**src/rtl/delay_meter_pkg.sv**
```systemverilog
// Shared types and defaults for the delay meter: FSM state encoding and
// default counter width / timeout.
package delay_meter_pkg;

  localparam int DEF_CNT_W   = 16;
  localparam int DEF_TIMEOUT = 1000;

  typedef enum logic [1:0] {
    IDLE   = 2'd0,
    COUNT  = 2'd1,
    REPORT = 2'd2
  } state_t;

  localparam logic [1:0] ST_IDLE   = IDLE;
  localparam logic [1:0] ST_COUNT  = COUNT;
  localparam logic [1:0] ST_REPORT = REPORT;

endpackage

```
**src/rtl/delay_meter_if.sv**
```systemverilog
// Timer handshake and result bus of the delay meter; slave is the meter side,
// master is the timer/consumer side.
interface delay_meter_if
  import delay_meter_pkg::*;
#(
  parameter int CNT_W = DEF_CNT_W
);
  logic             start;
  logic             done;
  logic             meas_ready;
  logic             meas_valid;
  logic [CNT_W-1:0] meas_cycles;
  logic             meas_timeout;
  logic             busy;
  logic             overrun;

  modport slave (
    input  start, done, meas_ready,
    output meas_valid, meas_cycles, meas_timeout, busy, overrun
  );

  modport master (
    output start, done, meas_ready,
    input  meas_valid, meas_cycles, meas_timeout, busy, overrun
  );
endinterface

```
**src/rtl/delay_meter_edge_detect.sv**
```systemverilog
// Rising-edge detector; the first edge after reset only loads the history
// register, so a level already high at release is not taken as an edge.
module edge_detect (
  input  logic clk,
  input  logic rst_n,
  input  logic in,
  output logic rise
);
  logic in_q;
  logic armed_q;

  always_ff @(posedge clk or negedge rst_n) begin
    if (!rst_n) begin
      in_q    <= 1'b0;
      armed_q <= 1'b0;
    end else begin
      in_q    <= in;
      armed_q <= 1'b1;
    end
  end

  assign rise = in & ~in_q & armed_q;
endmodule

```
**src/rtl/delay_meter.sv**
```systemverilog
// Measures clk cycles from a start rising edge to a done sample, with a
// timeout, and presents the result on a valid/ready handshake.
module delay_meter
  import delay_meter_pkg::*;
#(
  parameter int CNT_W   = DEF_CNT_W,
  parameter int TIMEOUT = DEF_TIMEOUT
) (
  input  logic          clk,
  input  logic          rst_n,
  delay_meter_if.slave  bus
);
  localparam logic [CNT_W-1:0] TIMEOUT_C = CNT_W'(TIMEOUT);

  logic [1:0]       state_q,   state_d;
  logic [CNT_W-1:0] cnt_q,     cnt_d;
  logic [CNT_W-1:0] cycles_q,  cycles_d;
  logic             tmo_q,     tmo_d;
  logic             overrun_q, overrun_d;
  logic [CNT_W-1:0] cnt_inc;
  logic             start_rise;

  edge_detect u_start_edge (
    .clk   (clk),
    .rst_n (rst_n),
    .in    (bus.start),
    .rise  (start_rise)
  );

  assign cnt_inc = cnt_q + CNT_W'(1);

  always_comb begin
    state_d  = state_q;
    cnt_d    = cnt_q;
    cycles_d = cycles_q;
    tmo_d    = tmo_q;
    case (state_q)
      ST_IDLE: begin
        if (start_rise) begin
          state_d = ST_COUNT;
          cnt_d   = '0;
        end
      end
      ST_COUNT: begin
        // done takes priority over a coincident timeout
        if (bus.done) begin
          cycles_d = cnt_inc;
          tmo_d    = 1'b0;
          state_d  = ST_REPORT;
        end else if (cnt_inc == TIMEOUT_C) begin
          cycles_d = TIMEOUT_C;
          tmo_d    = 1'b1;
          state_d  = ST_REPORT;
        end else begin
          cnt_d = cnt_inc;
        end
      end
      ST_REPORT: begin
        if (bus.meas_ready) state_d = ST_IDLE;
      end
      default: state_d = ST_IDLE;
    endcase
    overrun_d = start_rise && (state_q != ST_IDLE);
  end

  always_ff @(posedge clk or negedge rst_n) begin
    if (!rst_n) begin
      state_q   <= ST_IDLE;
      cnt_q     <= '0;
      cycles_q  <= '0;
      tmo_q     <= 1'b0;
      overrun_q <= 1'b0;
    end else begin
      state_q   <= state_d;
      cnt_q     <= cnt_d;
      cycles_q  <= cycles_d;
      tmo_q     <= tmo_d;
      overrun_q <= overrun_d;
    end
  end

  assign bus.meas_valid   = (state_q == ST_REPORT);
  assign bus.busy         = (state_q != ST_IDLE);
  assign bus.meas_cycles  = cycles_q;
  assign bus.meas_timeout = tmo_q;
  assign bus.overrun      = overrun_q;
endmodule

```
**src/flat_wrapper.sv**
```systemverilog
// flat-port wrapper written by rule: the top's interface ports become plain ports
module delay_meter_flat import delay_meter_pkg::*;
#(
  parameter int CNT_W   = DEF_CNT_W,
  parameter int TIMEOUT = DEF_TIMEOUT
)
  (clk, rst_n, bus_start, bus_done, bus_meas_ready, bus_meas_valid, bus_meas_cycles, bus_meas_timeout, bus_busy, bus_overrun);
  delay_meter_if #(.CNT_W(CNT_W)) bus_i ();
  input  logic clk;
  input  logic rst_n;
  input wire logic [$bits(bus_i.start)-1:0] bus_start;
  input wire logic [$bits(bus_i.done)-1:0] bus_done;
  input wire logic [$bits(bus_i.meas_ready)-1:0] bus_meas_ready;
  output wire logic [$bits(bus_i.meas_valid)-1:0] bus_meas_valid;
  output wire logic [$bits(bus_i.meas_cycles)-1:0] bus_meas_cycles;
  output wire logic [$bits(bus_i.meas_timeout)-1:0] bus_meas_timeout;
  output wire logic [$bits(bus_i.busy)-1:0] bus_busy;
  output wire logic [$bits(bus_i.overrun)-1:0] bus_overrun;
  assign bus_i.start = bus_start;
  assign bus_i.done = bus_done;
  assign bus_i.meas_ready = bus_meas_ready;
  assign bus_meas_valid = bus_i.meas_valid;
  assign bus_meas_cycles = bus_i.meas_cycles;
  assign bus_meas_timeout = bus_i.meas_timeout;
  assign bus_busy = bus_i.busy;
  assign bus_overrun = bus_i.overrun;
  delay_meter #(.CNT_W(CNT_W), .TIMEOUT(TIMEOUT)) u_core (.clk(clk), .rst_n(rst_n), .bus(bus_i));
endmodule
```
**config.mk**
```make
export PLATFORM = asap7
export DESIGN_NAME = delay_meter_flat
export DESIGN_NICKNAME = d
export VERILOG_FILES = /design/src/rtl/delay_meter_pkg.sv /design/src/rtl/delay_meter_if.sv /design/src/rtl/delay_meter_edge_detect.sv /design/src/rtl/delay_meter.sv /design/src/flat_wrapper.sv
export SDC_FILE = /design/constraint.sdc
export NUM_CORES = 1
export LEC_CHECK = 0
export ABC_AREA = 0
export BUFFER_PORTS_ARGS = -buffer_cell BUFx2_ASAP7_75t_R
export CORE_ASPECT_RATIO = 1.2
export CORE_MARGIN = 2
export CORE_UTILIZATION = 47
export CORNER = TC
export CTS_CLUSTER_DIAMETER = 20
export CTS_CLUSTER_SIZE = 20
export DETAILED_ROUTE_END_ITERATION = 10
export GPL_TIMING_DRIVEN = 0
export PLACE_DENSITY = 0.68
export SYNTH_ARGS = -nofsm -noshare
export SYNTH_HDL_FRONTEND = slang
export SYNTH_SLANG_ARGS = --single-unit
```
**constraint.sdc**
```tcl
# times in ps, capacitances in fF
create_clock -name clk -period 460 [get_ports clk]
set_input_delay 46 -clock clk [delete_from_list [all_inputs] [get_ports clk]]
set_output_delay 46 -clock clk [all_outputs]
set_load 1 [all_outputs]
```
==> results of run 1 <==
## metrics by stage
| stage | power [W] | setup WS (ps) |
|---|---|---|
| floorplan | 0.000140 | 75.6 |
| global placement | 0.000162 | 43.1 |
| detailed placement | 0.000163 | 41.1 |
| CTS | 0.000223 | 35.1 |
| global route | 0.000230 | 21.4 |
| finish | 0.000220 | 32.2 |
## critical path: stages (launching register included)
cell and delay (ps):
DFFASRHQNx1 84, OR5x1 57, BUFx6f 26, NOR3x1 23
XNOR2x2 45, OR4x1 43, OAI21x1 31, AND2x2 32
BUFx2 35, AO21x1 27
## cell families after synthesis
| group | count (synthesis) | share of synthesized area |
|---|---|---|
| and+or+nand+nor | 60 | 0.191 |
| AOI/OAI and AO/OA | 54 | 0.203 |
| buffers and inverters | 51 | 0.0915 |
| DFF | 38 | 0.466 |
| xor gates and xnor gates | 9 | 0.0471 |
| other | 1 | 0.00141 |
## final cells by class
cell class	instances	area, sq um	share of cell area
Sequential cell	38	14.4	0.388
Multi-Input combinational cell	123	13.6	0.368
Tap cell	64	1.87	0.0503
Timing Repair Buffer	25	1.82	0.0491
Inverter	40	1.76	0.0476
Tie cell	39	1.71	0.0460
Buffer	11	1.06	0.0287
Clock buffer	8	0.816	0.0220
## sequential cells by signal, summed over array words and instances, names as in the netlist
signal	count
u_core.bus.meas_cycles	16
u_core.u_start_edge.in_q	1
u_core.bus.overrun	1
u_core.state_q	2
u_core.bus.meas_timeout	1
u_core.u_start_edge.armed_q	1
u_core.cnt_q	16
## power breakdown
part | leakage, nW | internal (W) | switching [W]
Sequential | 5.80 | 0.0000881 | 0.0000109
Combinational | 20.1 | 0.0000286 | 0.0000323
Clock | 0.955 | 0.0000295 | 0.0000307
## metal layers
layer	wire length (um)	global-route usage
M2	227	0.107
M3	335	0.113
M4	59	0.0176
M5	11	0.0122
M7	0	0
M6	0	0
## cells in the final DEF (no fill, tap or decap), types with 4 or more instances in the layout
cell type    instances
XNOR2x2              7
DFFASRHQNx1         38
NOR2x1               7
AO21x1              17
OR2x2                4
AND3x1              10
AND2x2               4
OR4x1                6
INVx1               39
TIEHIx1             39
OR5x1                4
AOI22x1              7
BUFx2               40
NAND2x1              4
OA211x2              7
AO32x1              10
OR3x1               12
OA21x2               4
## final timing paths
| check | cells past startpoint | to | slack [ps] |
|---|---|---|---|
| worst min-delay path | 2 | u_core.u_start_edge.in_q | 7 |
| max in group asynchronous | 1 | u_core.bus.overrun | 405 |
| worst max-delay path | 9 | u_core.cnt_q[7] | 32 |
| worst max register to register | 9 | u_core.cnt_q[7] | 32 |
| worst min register to register | 1 | u_core.bus.meas_cycles[9] | 56 |
| min in group asynchronous | 1 | u_core.bus.meas_cycles[11] | 19 |
==> out/metrics.cfg, run 1 <==
[synthesis]
ys_types = 33
yosysSeqAreaShare = 0.466
synth_common_cells = INVx1, DFFASRHQNx1, AO21x1, OR3x1
yosysWarnings = 1
avgSynthCellArea_sq_um = 0.145
synth_area_leader_cell = DFFASRHQNx1
syn_area_sq_um = 30.9
synthCells = 213
synthFlopType = DFFASRHQNx1
yosysMostFrequentCell = INVx1
synth_seq_cells = 38
synth.area.top_cells = DFFASRHQNx1, INVx1, AO21x1
async_flop_share = 1.00
synth_top_area_frac = 0.466

[routing]
routed_wl_um = 634
wl_per_cell_um = 1.82
post-route-drc-count = 0
drtPass1Iterations = 4
viasPerCell = 6.28
via_count = 2187
drt_iter0_drc = 59
ant_nets = 0

[sta]
fmax_ghz = 2.34
setup_viol = 0
rsz0062_at_grt = false
fin_crit_ps = 428
finalHoldViolCount = 0
final_max_slew_viol_count = 0
worst_slew_pin_slew_ps = 167
relSlewSlack = 0.478
fin_skew_ps = 4.87
whs_ps = 6.53
finalSetupTns_ps = 0
fin_crit_sh = 0.930

[cells_and_area]
n_antenna_cell = 0
finalInstanceArea_sq_um = 37.1
fillers = 371
area_growth_pct = 19.9
instances_no_fill = 348
final_layout_size_suffix_gt1_frac = 0.264
post-route-util = 0.585
nets = 288

[clock_network]
post-cts-setup-buffer-count = 0
numCtsBuffers = 5
cts_resized = 0
cts_root_buf = BUFx2
clock_sinks = 38
clk_pin_slew_worst_paths_ps = 34
insertion_delay_ps = 53
cts_hold_buffers = 1
cts_tree = built
clock_path_buffers = 2
htreeDepth = 2

[outcome]
status = completed

[floorplan]
die_width_um = 11.4
io_pins = 25
rows = 32
core_sq_um = 63.5
die_area_sq_um = 147
start_util = 0.487
fp.dieH_um = 12.9

[job]
maxCapViolations = 0

[placed_design]
place.gp.congestion = 0.541
hpwl_um = 463
dp.cells = 339
io_buffers = 24
dpl_cell_area_sq_um = 36.2

[critical_path]
r2r-start = u_core.cnt_q[3]
worst_ep_arrival_time_ps = 463
crit_path_start_kind = register
crit_fanout = 10
crit_required_ps = 496
crit_path_end_kind = register
crit_start = u_core.cnt_q[3]
worstSetupPathType = register to register

[min_path]
hp-start = bus_start
hp-class = input port to register

[pwr]
peakVddDrop_mv = 1.25
p_leak_nw = 26.9
powerDensity_nw_per_um2 = 5930

[global_route]
grt_max_degree = 39
grtUsageTotal = 0.0518
grt_pass1_vias = 1985
grt_pass1_wl_um = 1000
grt-ovfl-total = 0

Power figures use the tool's default switching activity.
==> inputs of run 2 (changes only) <==
Settings changed: REMOVE_ABC_BUFFERS set to 1, SETUP_SLACK_MARGIN set to 5.0.
==> out/metrics.cfg, run 2 (same netlist as run 1, synthesis figures left out) <==
[floorplan]
start_util = 0.487
rows = 32
fp.dieH_um = 12.9
core_sq_um = 63.5
io_pins = 25
die_area_sq_um = 147
die_width_um = 11.4

[critical_path]
worst_ep_arrival_time_ps = 474
crit_path_end_kind = register
worstSetupPathType = register to register
crit_fanout = 11
crit_required_ps = 494
crit_path_start_kind = register

[pwr]
p_leak_nw = 24.8
powerDensity_nw_per_um2 = 6040
peakVddDrop_mv = 1.51

[clock_network]
cts_root_buf = BUFx2
insertion_delay_ps = 55
clock_sinks = 38
post-cts-setup-buffer-count = 0
cts_tree = built
htreeDepth = 2
clk_pin_slew_worst_paths_ps = 38
numCtsBuffers = 5
clock_path_buffers = 2

[sta]
finalSetupTns_ps = 0
worst_slew_pin_slew_ps = 173
worst_slack_ps = 20.2
fin_skew_ps = 6.67
setup_viol = 0
final_max_slew_viol_count = 0
relSlewSlack = 0.461
fmax_ghz = 2.27
finalHoldViolCount = 0
rsz0062_at_grt = false
fin_crit_ps = 440
fin_crit_sh = 0.956

[placed_design]
place.gp.congestion = 0.541
io_buffers = 24
dp.cells = 328
place_ws_ps = 16.8
hpwl_um = 428

[global_route]
grtUsageTotal = 0.0493
grt-ovfl-total = 0
grt_pass1_wl_um = 949
grt_pass1_vias = 1833
grt_max_degree = 39

[min_path]
hp-class = input port to register

[outcome]
status = completed

[cells_and_area]
instances_no_fill = 337
nets = 277
final_cell_mix = INVx1, TIEHIx1, DFFASRHQNx1
area_growth_pct = 16.6
final_layout_size_suffix_gt1_frac = 0.238
n_antenna_cell = 0

[job]
maxCapViolations = 0

[routing]
drtPass1Iterations = 3
wl_per_cell_um = 1.75
via_count = 2127
viasPerCell = 6.31
drt_iter0_drc = 29
routed_wl_um = 591
ant_nets = 0
post-route-drc-count = 0

-- run 2: path summary, 6_finish.rpt --
kind,startpoint,depth (start not counted),end,slack (ps)
max,u_core.cnt_q[3],8,u_core.cnt_q[6],20
min,bus_start,2,u_core.u_start_edge.in_q,6
max reg2reg,u_core.cnt_q[3],8,u_core.cnt_q[6],20
min reg2reg,u_core.bus.meas_cycles[9],1,u_core.bus.meas_cycles[9],55
max in group asynchronous,rst_n,1,u_core.cnt_q[12],402
min in group asynchronous,rst_n,1,u_core.bus.meas_cycles[13],12
-- run 2: per-layer routing --
layer | part of all wire | routed length (um) | global-route usage | vias up
M7 | 0 | 0 | 0 | -
M6 | 0 | 0 | 0 | 0
M5 | 0.030 | 18 | 0.0167 | 0
M4 | 0.083 | 49 | 0.0149 | 23
M3 | 0.50 | 298 | 0.100 | 121
M2 | 0.38 | 226 | 0.108 | 1167
M1 | - | - | - | 816
-- run 2: repair_timing --
| action | in CTS | in global routing |
|---|---|---|
| setup endpoints to repair | 0 | 3 |
| hold buffers | 1 | 0 |
| hold endpoints to repair | 1 | 0 |
| gates resized for setup | 0 | 1 |
-- run 2: area by class of cell --
type                    instances  area, sq um
inverters                      40         1.76
clock buffers                   7        0.744
tie cells                      39         1.71
well taps                      64         1.87
repair buffers                 25         1.82
fillers                       366         27.4
clock inverters                 1       0.0875
flip-flops and latches         38         14.4
multi-input cells             123         13.7
-- run 2: per-stage QoR --
stage          utilization  hold WS, ps  total power [W]  area (sq um)
4_1_cts              0.568         3.28         0.000221          36.0
3_5_place_dp         0.554         53.0         0.000160          35.1
3_3_place_gp         0.554         52.9         0.000160          35.1
5_1_grt              0.568       0.0282         0.000227          36.1
6_report             0.568         5.53         0.000218          36.1
2_1_floorplan            -         24.8         0.000137          31.5
-- run 2: power breakdown --
group | switching (W) | internal (W) | total (W)
clock | 0.0000330 | 0.0000284 | 0.0000614
combinational | 0.0000300 | 0.0000266 | 0.0000566
sequential | 0.0000118 | 0.0000880 | 0.0000998
total | 0.0000747 | 0.000143 | 0.000218
-- run 2: worst max-delay path, stage by stage, from the launching register on --
cell         delay, ps
DFFASRHQNx1         85
OR5x2               83
NOR3x1              33
XNOR2x2             47
OR4x1               43
OAI21x1             30
AND2x2              48
INVx2               27
AOI22x1             18
==> inputs of run 3 (changes only) <==
--- a/config.mk
+++ b/config.mk
@@ -17,2 +17,3 @@
 export GPL_TIMING_DRIVEN = 0
+export MAX_ROUTING_LAYER = M5
 export PLACE_DENSITY = 0.68
--- a/constraint.sdc
+++ b/constraint.sdc
@@ -4,2 +4,2 @@
 set_output_delay 46 -clock clk [all_outputs]
-set_load 1 [all_outputs]
+set_load 5 [all_outputs]
==> out/metrics.cfg, run 3 (same netlist as run 1, synthesis figures left out) <==
[floorplan]
fp.dieH_um = 12.9
start_util = 0.487
die_area_sq_um = 147
die_width_um = 11.4
rows = 32
core_sq_um = 63.5
io_pins = 25

[cells_and_area]
instances_no_fill = 337
nets = 277
final_cell_mix = INVx1, TIEHIx1, DFFASRHQNx1
final_layout_size_suffix_gt1_frac = 0.238
n_antenna_cell = 0
area_growth_pct = 16.6
post-route-util = 0.568

[clock_network]
htreeDepth = 2
numCtsBuffers = 5
cts_tree = built
cts_root_buf = BUFx2
clock_path_buffers = 2
clk_pin_slew_worst_paths_ps = 38
post-cts-setup-buffer-count = 0
clock_sinks = 38
insertion_delay_ps = 55

[pwr]
pwr-share-comb = 0.324
peakVddDrop_mv = 1.57
p_leak_nw = 24.8
p_seq_frac = 0.419
p_sw_w = 0.0000947
clkPwrFrac = 0.257
powerDensity_nw_per_um2 = 6610
p_int_w = 0.000144
swShare = 0.397

[placed_design]
io_buffers = 24
place.gp.congestion = 0.567
dp.cells = 328
hpwl_um = 428
place_ws_ps = 16.7

[sta]
finalHoldViolCount = 0
rsz0062_at_grt = false
fmax_ghz = 2.28
whs_ps = 5.21
fin_crit_sh = 0.954
fin_skew_ps = 6.17
relSlewSlack = 0.452
finalSetupTns_ps = 0
worst_slew_pin_slew_ps = 176
fin_crit_ps = 439
final_max_slew_viol_count = 0
worst_slack_ps = 21.1
setup_viol = 0

[critical_path]
crit_chain = OR5x2 -> NOR3x1 -> XNOR2x2 -> OR4x1 -> OAI21x1 -> AND2x2 -> INVx2 -> AOI22x1
worst_ep_arrival_time_ps = 473
crit_required_ps = 494
worstSetupPathType = register to register
crit_path_start_kind = register
crit_fanout = 11
crit_path_end_kind = register
crit_path_max_incr_delay_ps = 85
cp_slowest_cell = DFFASRHQNx1

[global_route]
grt_pass1_vias = 1841
grt_max_degree = 39
grt-ovfl-total = 0
grt_pass1_wl_um = 946
grtUsageTotal = 0.0643

[routing]
drt_iter0_drc = 40
routed-wl-m4_um = 46
ant_nets = 0
route.layer.m2.wl_um = 228
wl_per_cell_um = 1.75
drtPass1Iterations = 3
post-route-drc-count = 0
viasPerCell = 6.45
wl_m3_um = 296
routed_wl_um = 591
via_count = 2173

[outcome]
status = completed

[min_path]
hp-class = input port to register

[job]
maxCapViolations = 0

[run 3: cell counts in the layout (fill, tap and decap cells not counted)]
Identical to the previous run, type by type.
[run 3: path summary, 6_finish.rpt]
check                                     startpoint                         end  slack (ps)  cells past startpoint
hold / removal                             bus_start    u_core.u_start_edge.in_q           5                      2
setup / recovery                     u_core.cnt_q[3]             u_core.cnt_q[6]          21                      8
min in group asynchronous                      rst_n  u_core.bus.meas_cycles[13]          11                      1
max in group asynchronous                      rst_n            u_core.cnt_q[12]         401                      1
setup reg to reg                     u_core.cnt_q[3]             u_core.cnt_q[6]          21                      8
hold reg to reg            u_core.bus.meas_cycles[9]   u_core.bus.meas_cycles[9]          55                      1
[run 3: layout make-up]
| cell class | instances | area, sq um |
|---|---|---|
| Timing Repair Buffer | 25 | 1.82 |
| Fill cell | 366 | 27.4 |
| Multi-Input combinational cell | 123 | 13.7 |
| Tap cell | 64 | 1.87 |
| Sequential cell | 38 | 14.4 |
| Clock buffer | 7 | 0.744 |
| Clock inverter | 1 | 0.0875 |
| Inverter | 40 | 1.76 |
| Tie cell | 39 | 1.71 |
[run 3: per-stage QoR]
stage	power (W)	area, sq um
2_1_floorplan	0.000157	31.5
3_3_place_gp	0.000180	35.1
3_5_place_dp	0.000181	35.1
4_1_cts	0.000241	36.0
5_1_grt	0.000248	36.1
6_report	0.000238	36.1
[run 3: power groups by stage]
| stage | Clock [W] | Combinational, W | Sequential [W] |
|---|---|---|---|
| floorplan | 0 | 0.0000564 | 0.000101 |
| global placement | 0 | 0.0000778 | 0.000102 |
| detailed placement | 0 | 0.0000784 | 0.000103 |
| CTS | 0.0000627 | 0.0000786 | 0.0000999 |
| global route | 0.0000655 | 0.0000816 | 0.000101 |
| finish | 0.0000612 | 0.0000773 | 0.0000998 |
[run 3: timing repair]
action,in CTS,in global routing
gates resized for setup,0,1
hold buffers,1,0
endpoints found under the setup margin,0,3
hold endpoints to repair,1,0
[run 3: critical path, delay by kind of cell (launching register included)]
| kind | cells | cell delay, ps |
|---|---|---|
| buf+inv | 1 | 26 |
| flops | 1 | 85 |
| xor+xnor | 1 | 47 |
| compound gates | 2 | 48 |
| simple gates | 4 | 207 |
[run 3: layer usage]
metal | share of wire | track usage | up-vias
M5 | 0.034 | 0.0175 | 0
M1 | - | - | 816
M2 | 0.39 | 0.108 | 1215
M3 | 0.50 | 0.0999 | 116
M4 | 0.078 | 0.0149 | 26
M6 | 0 | - | 0
M7 | 0 | - | -
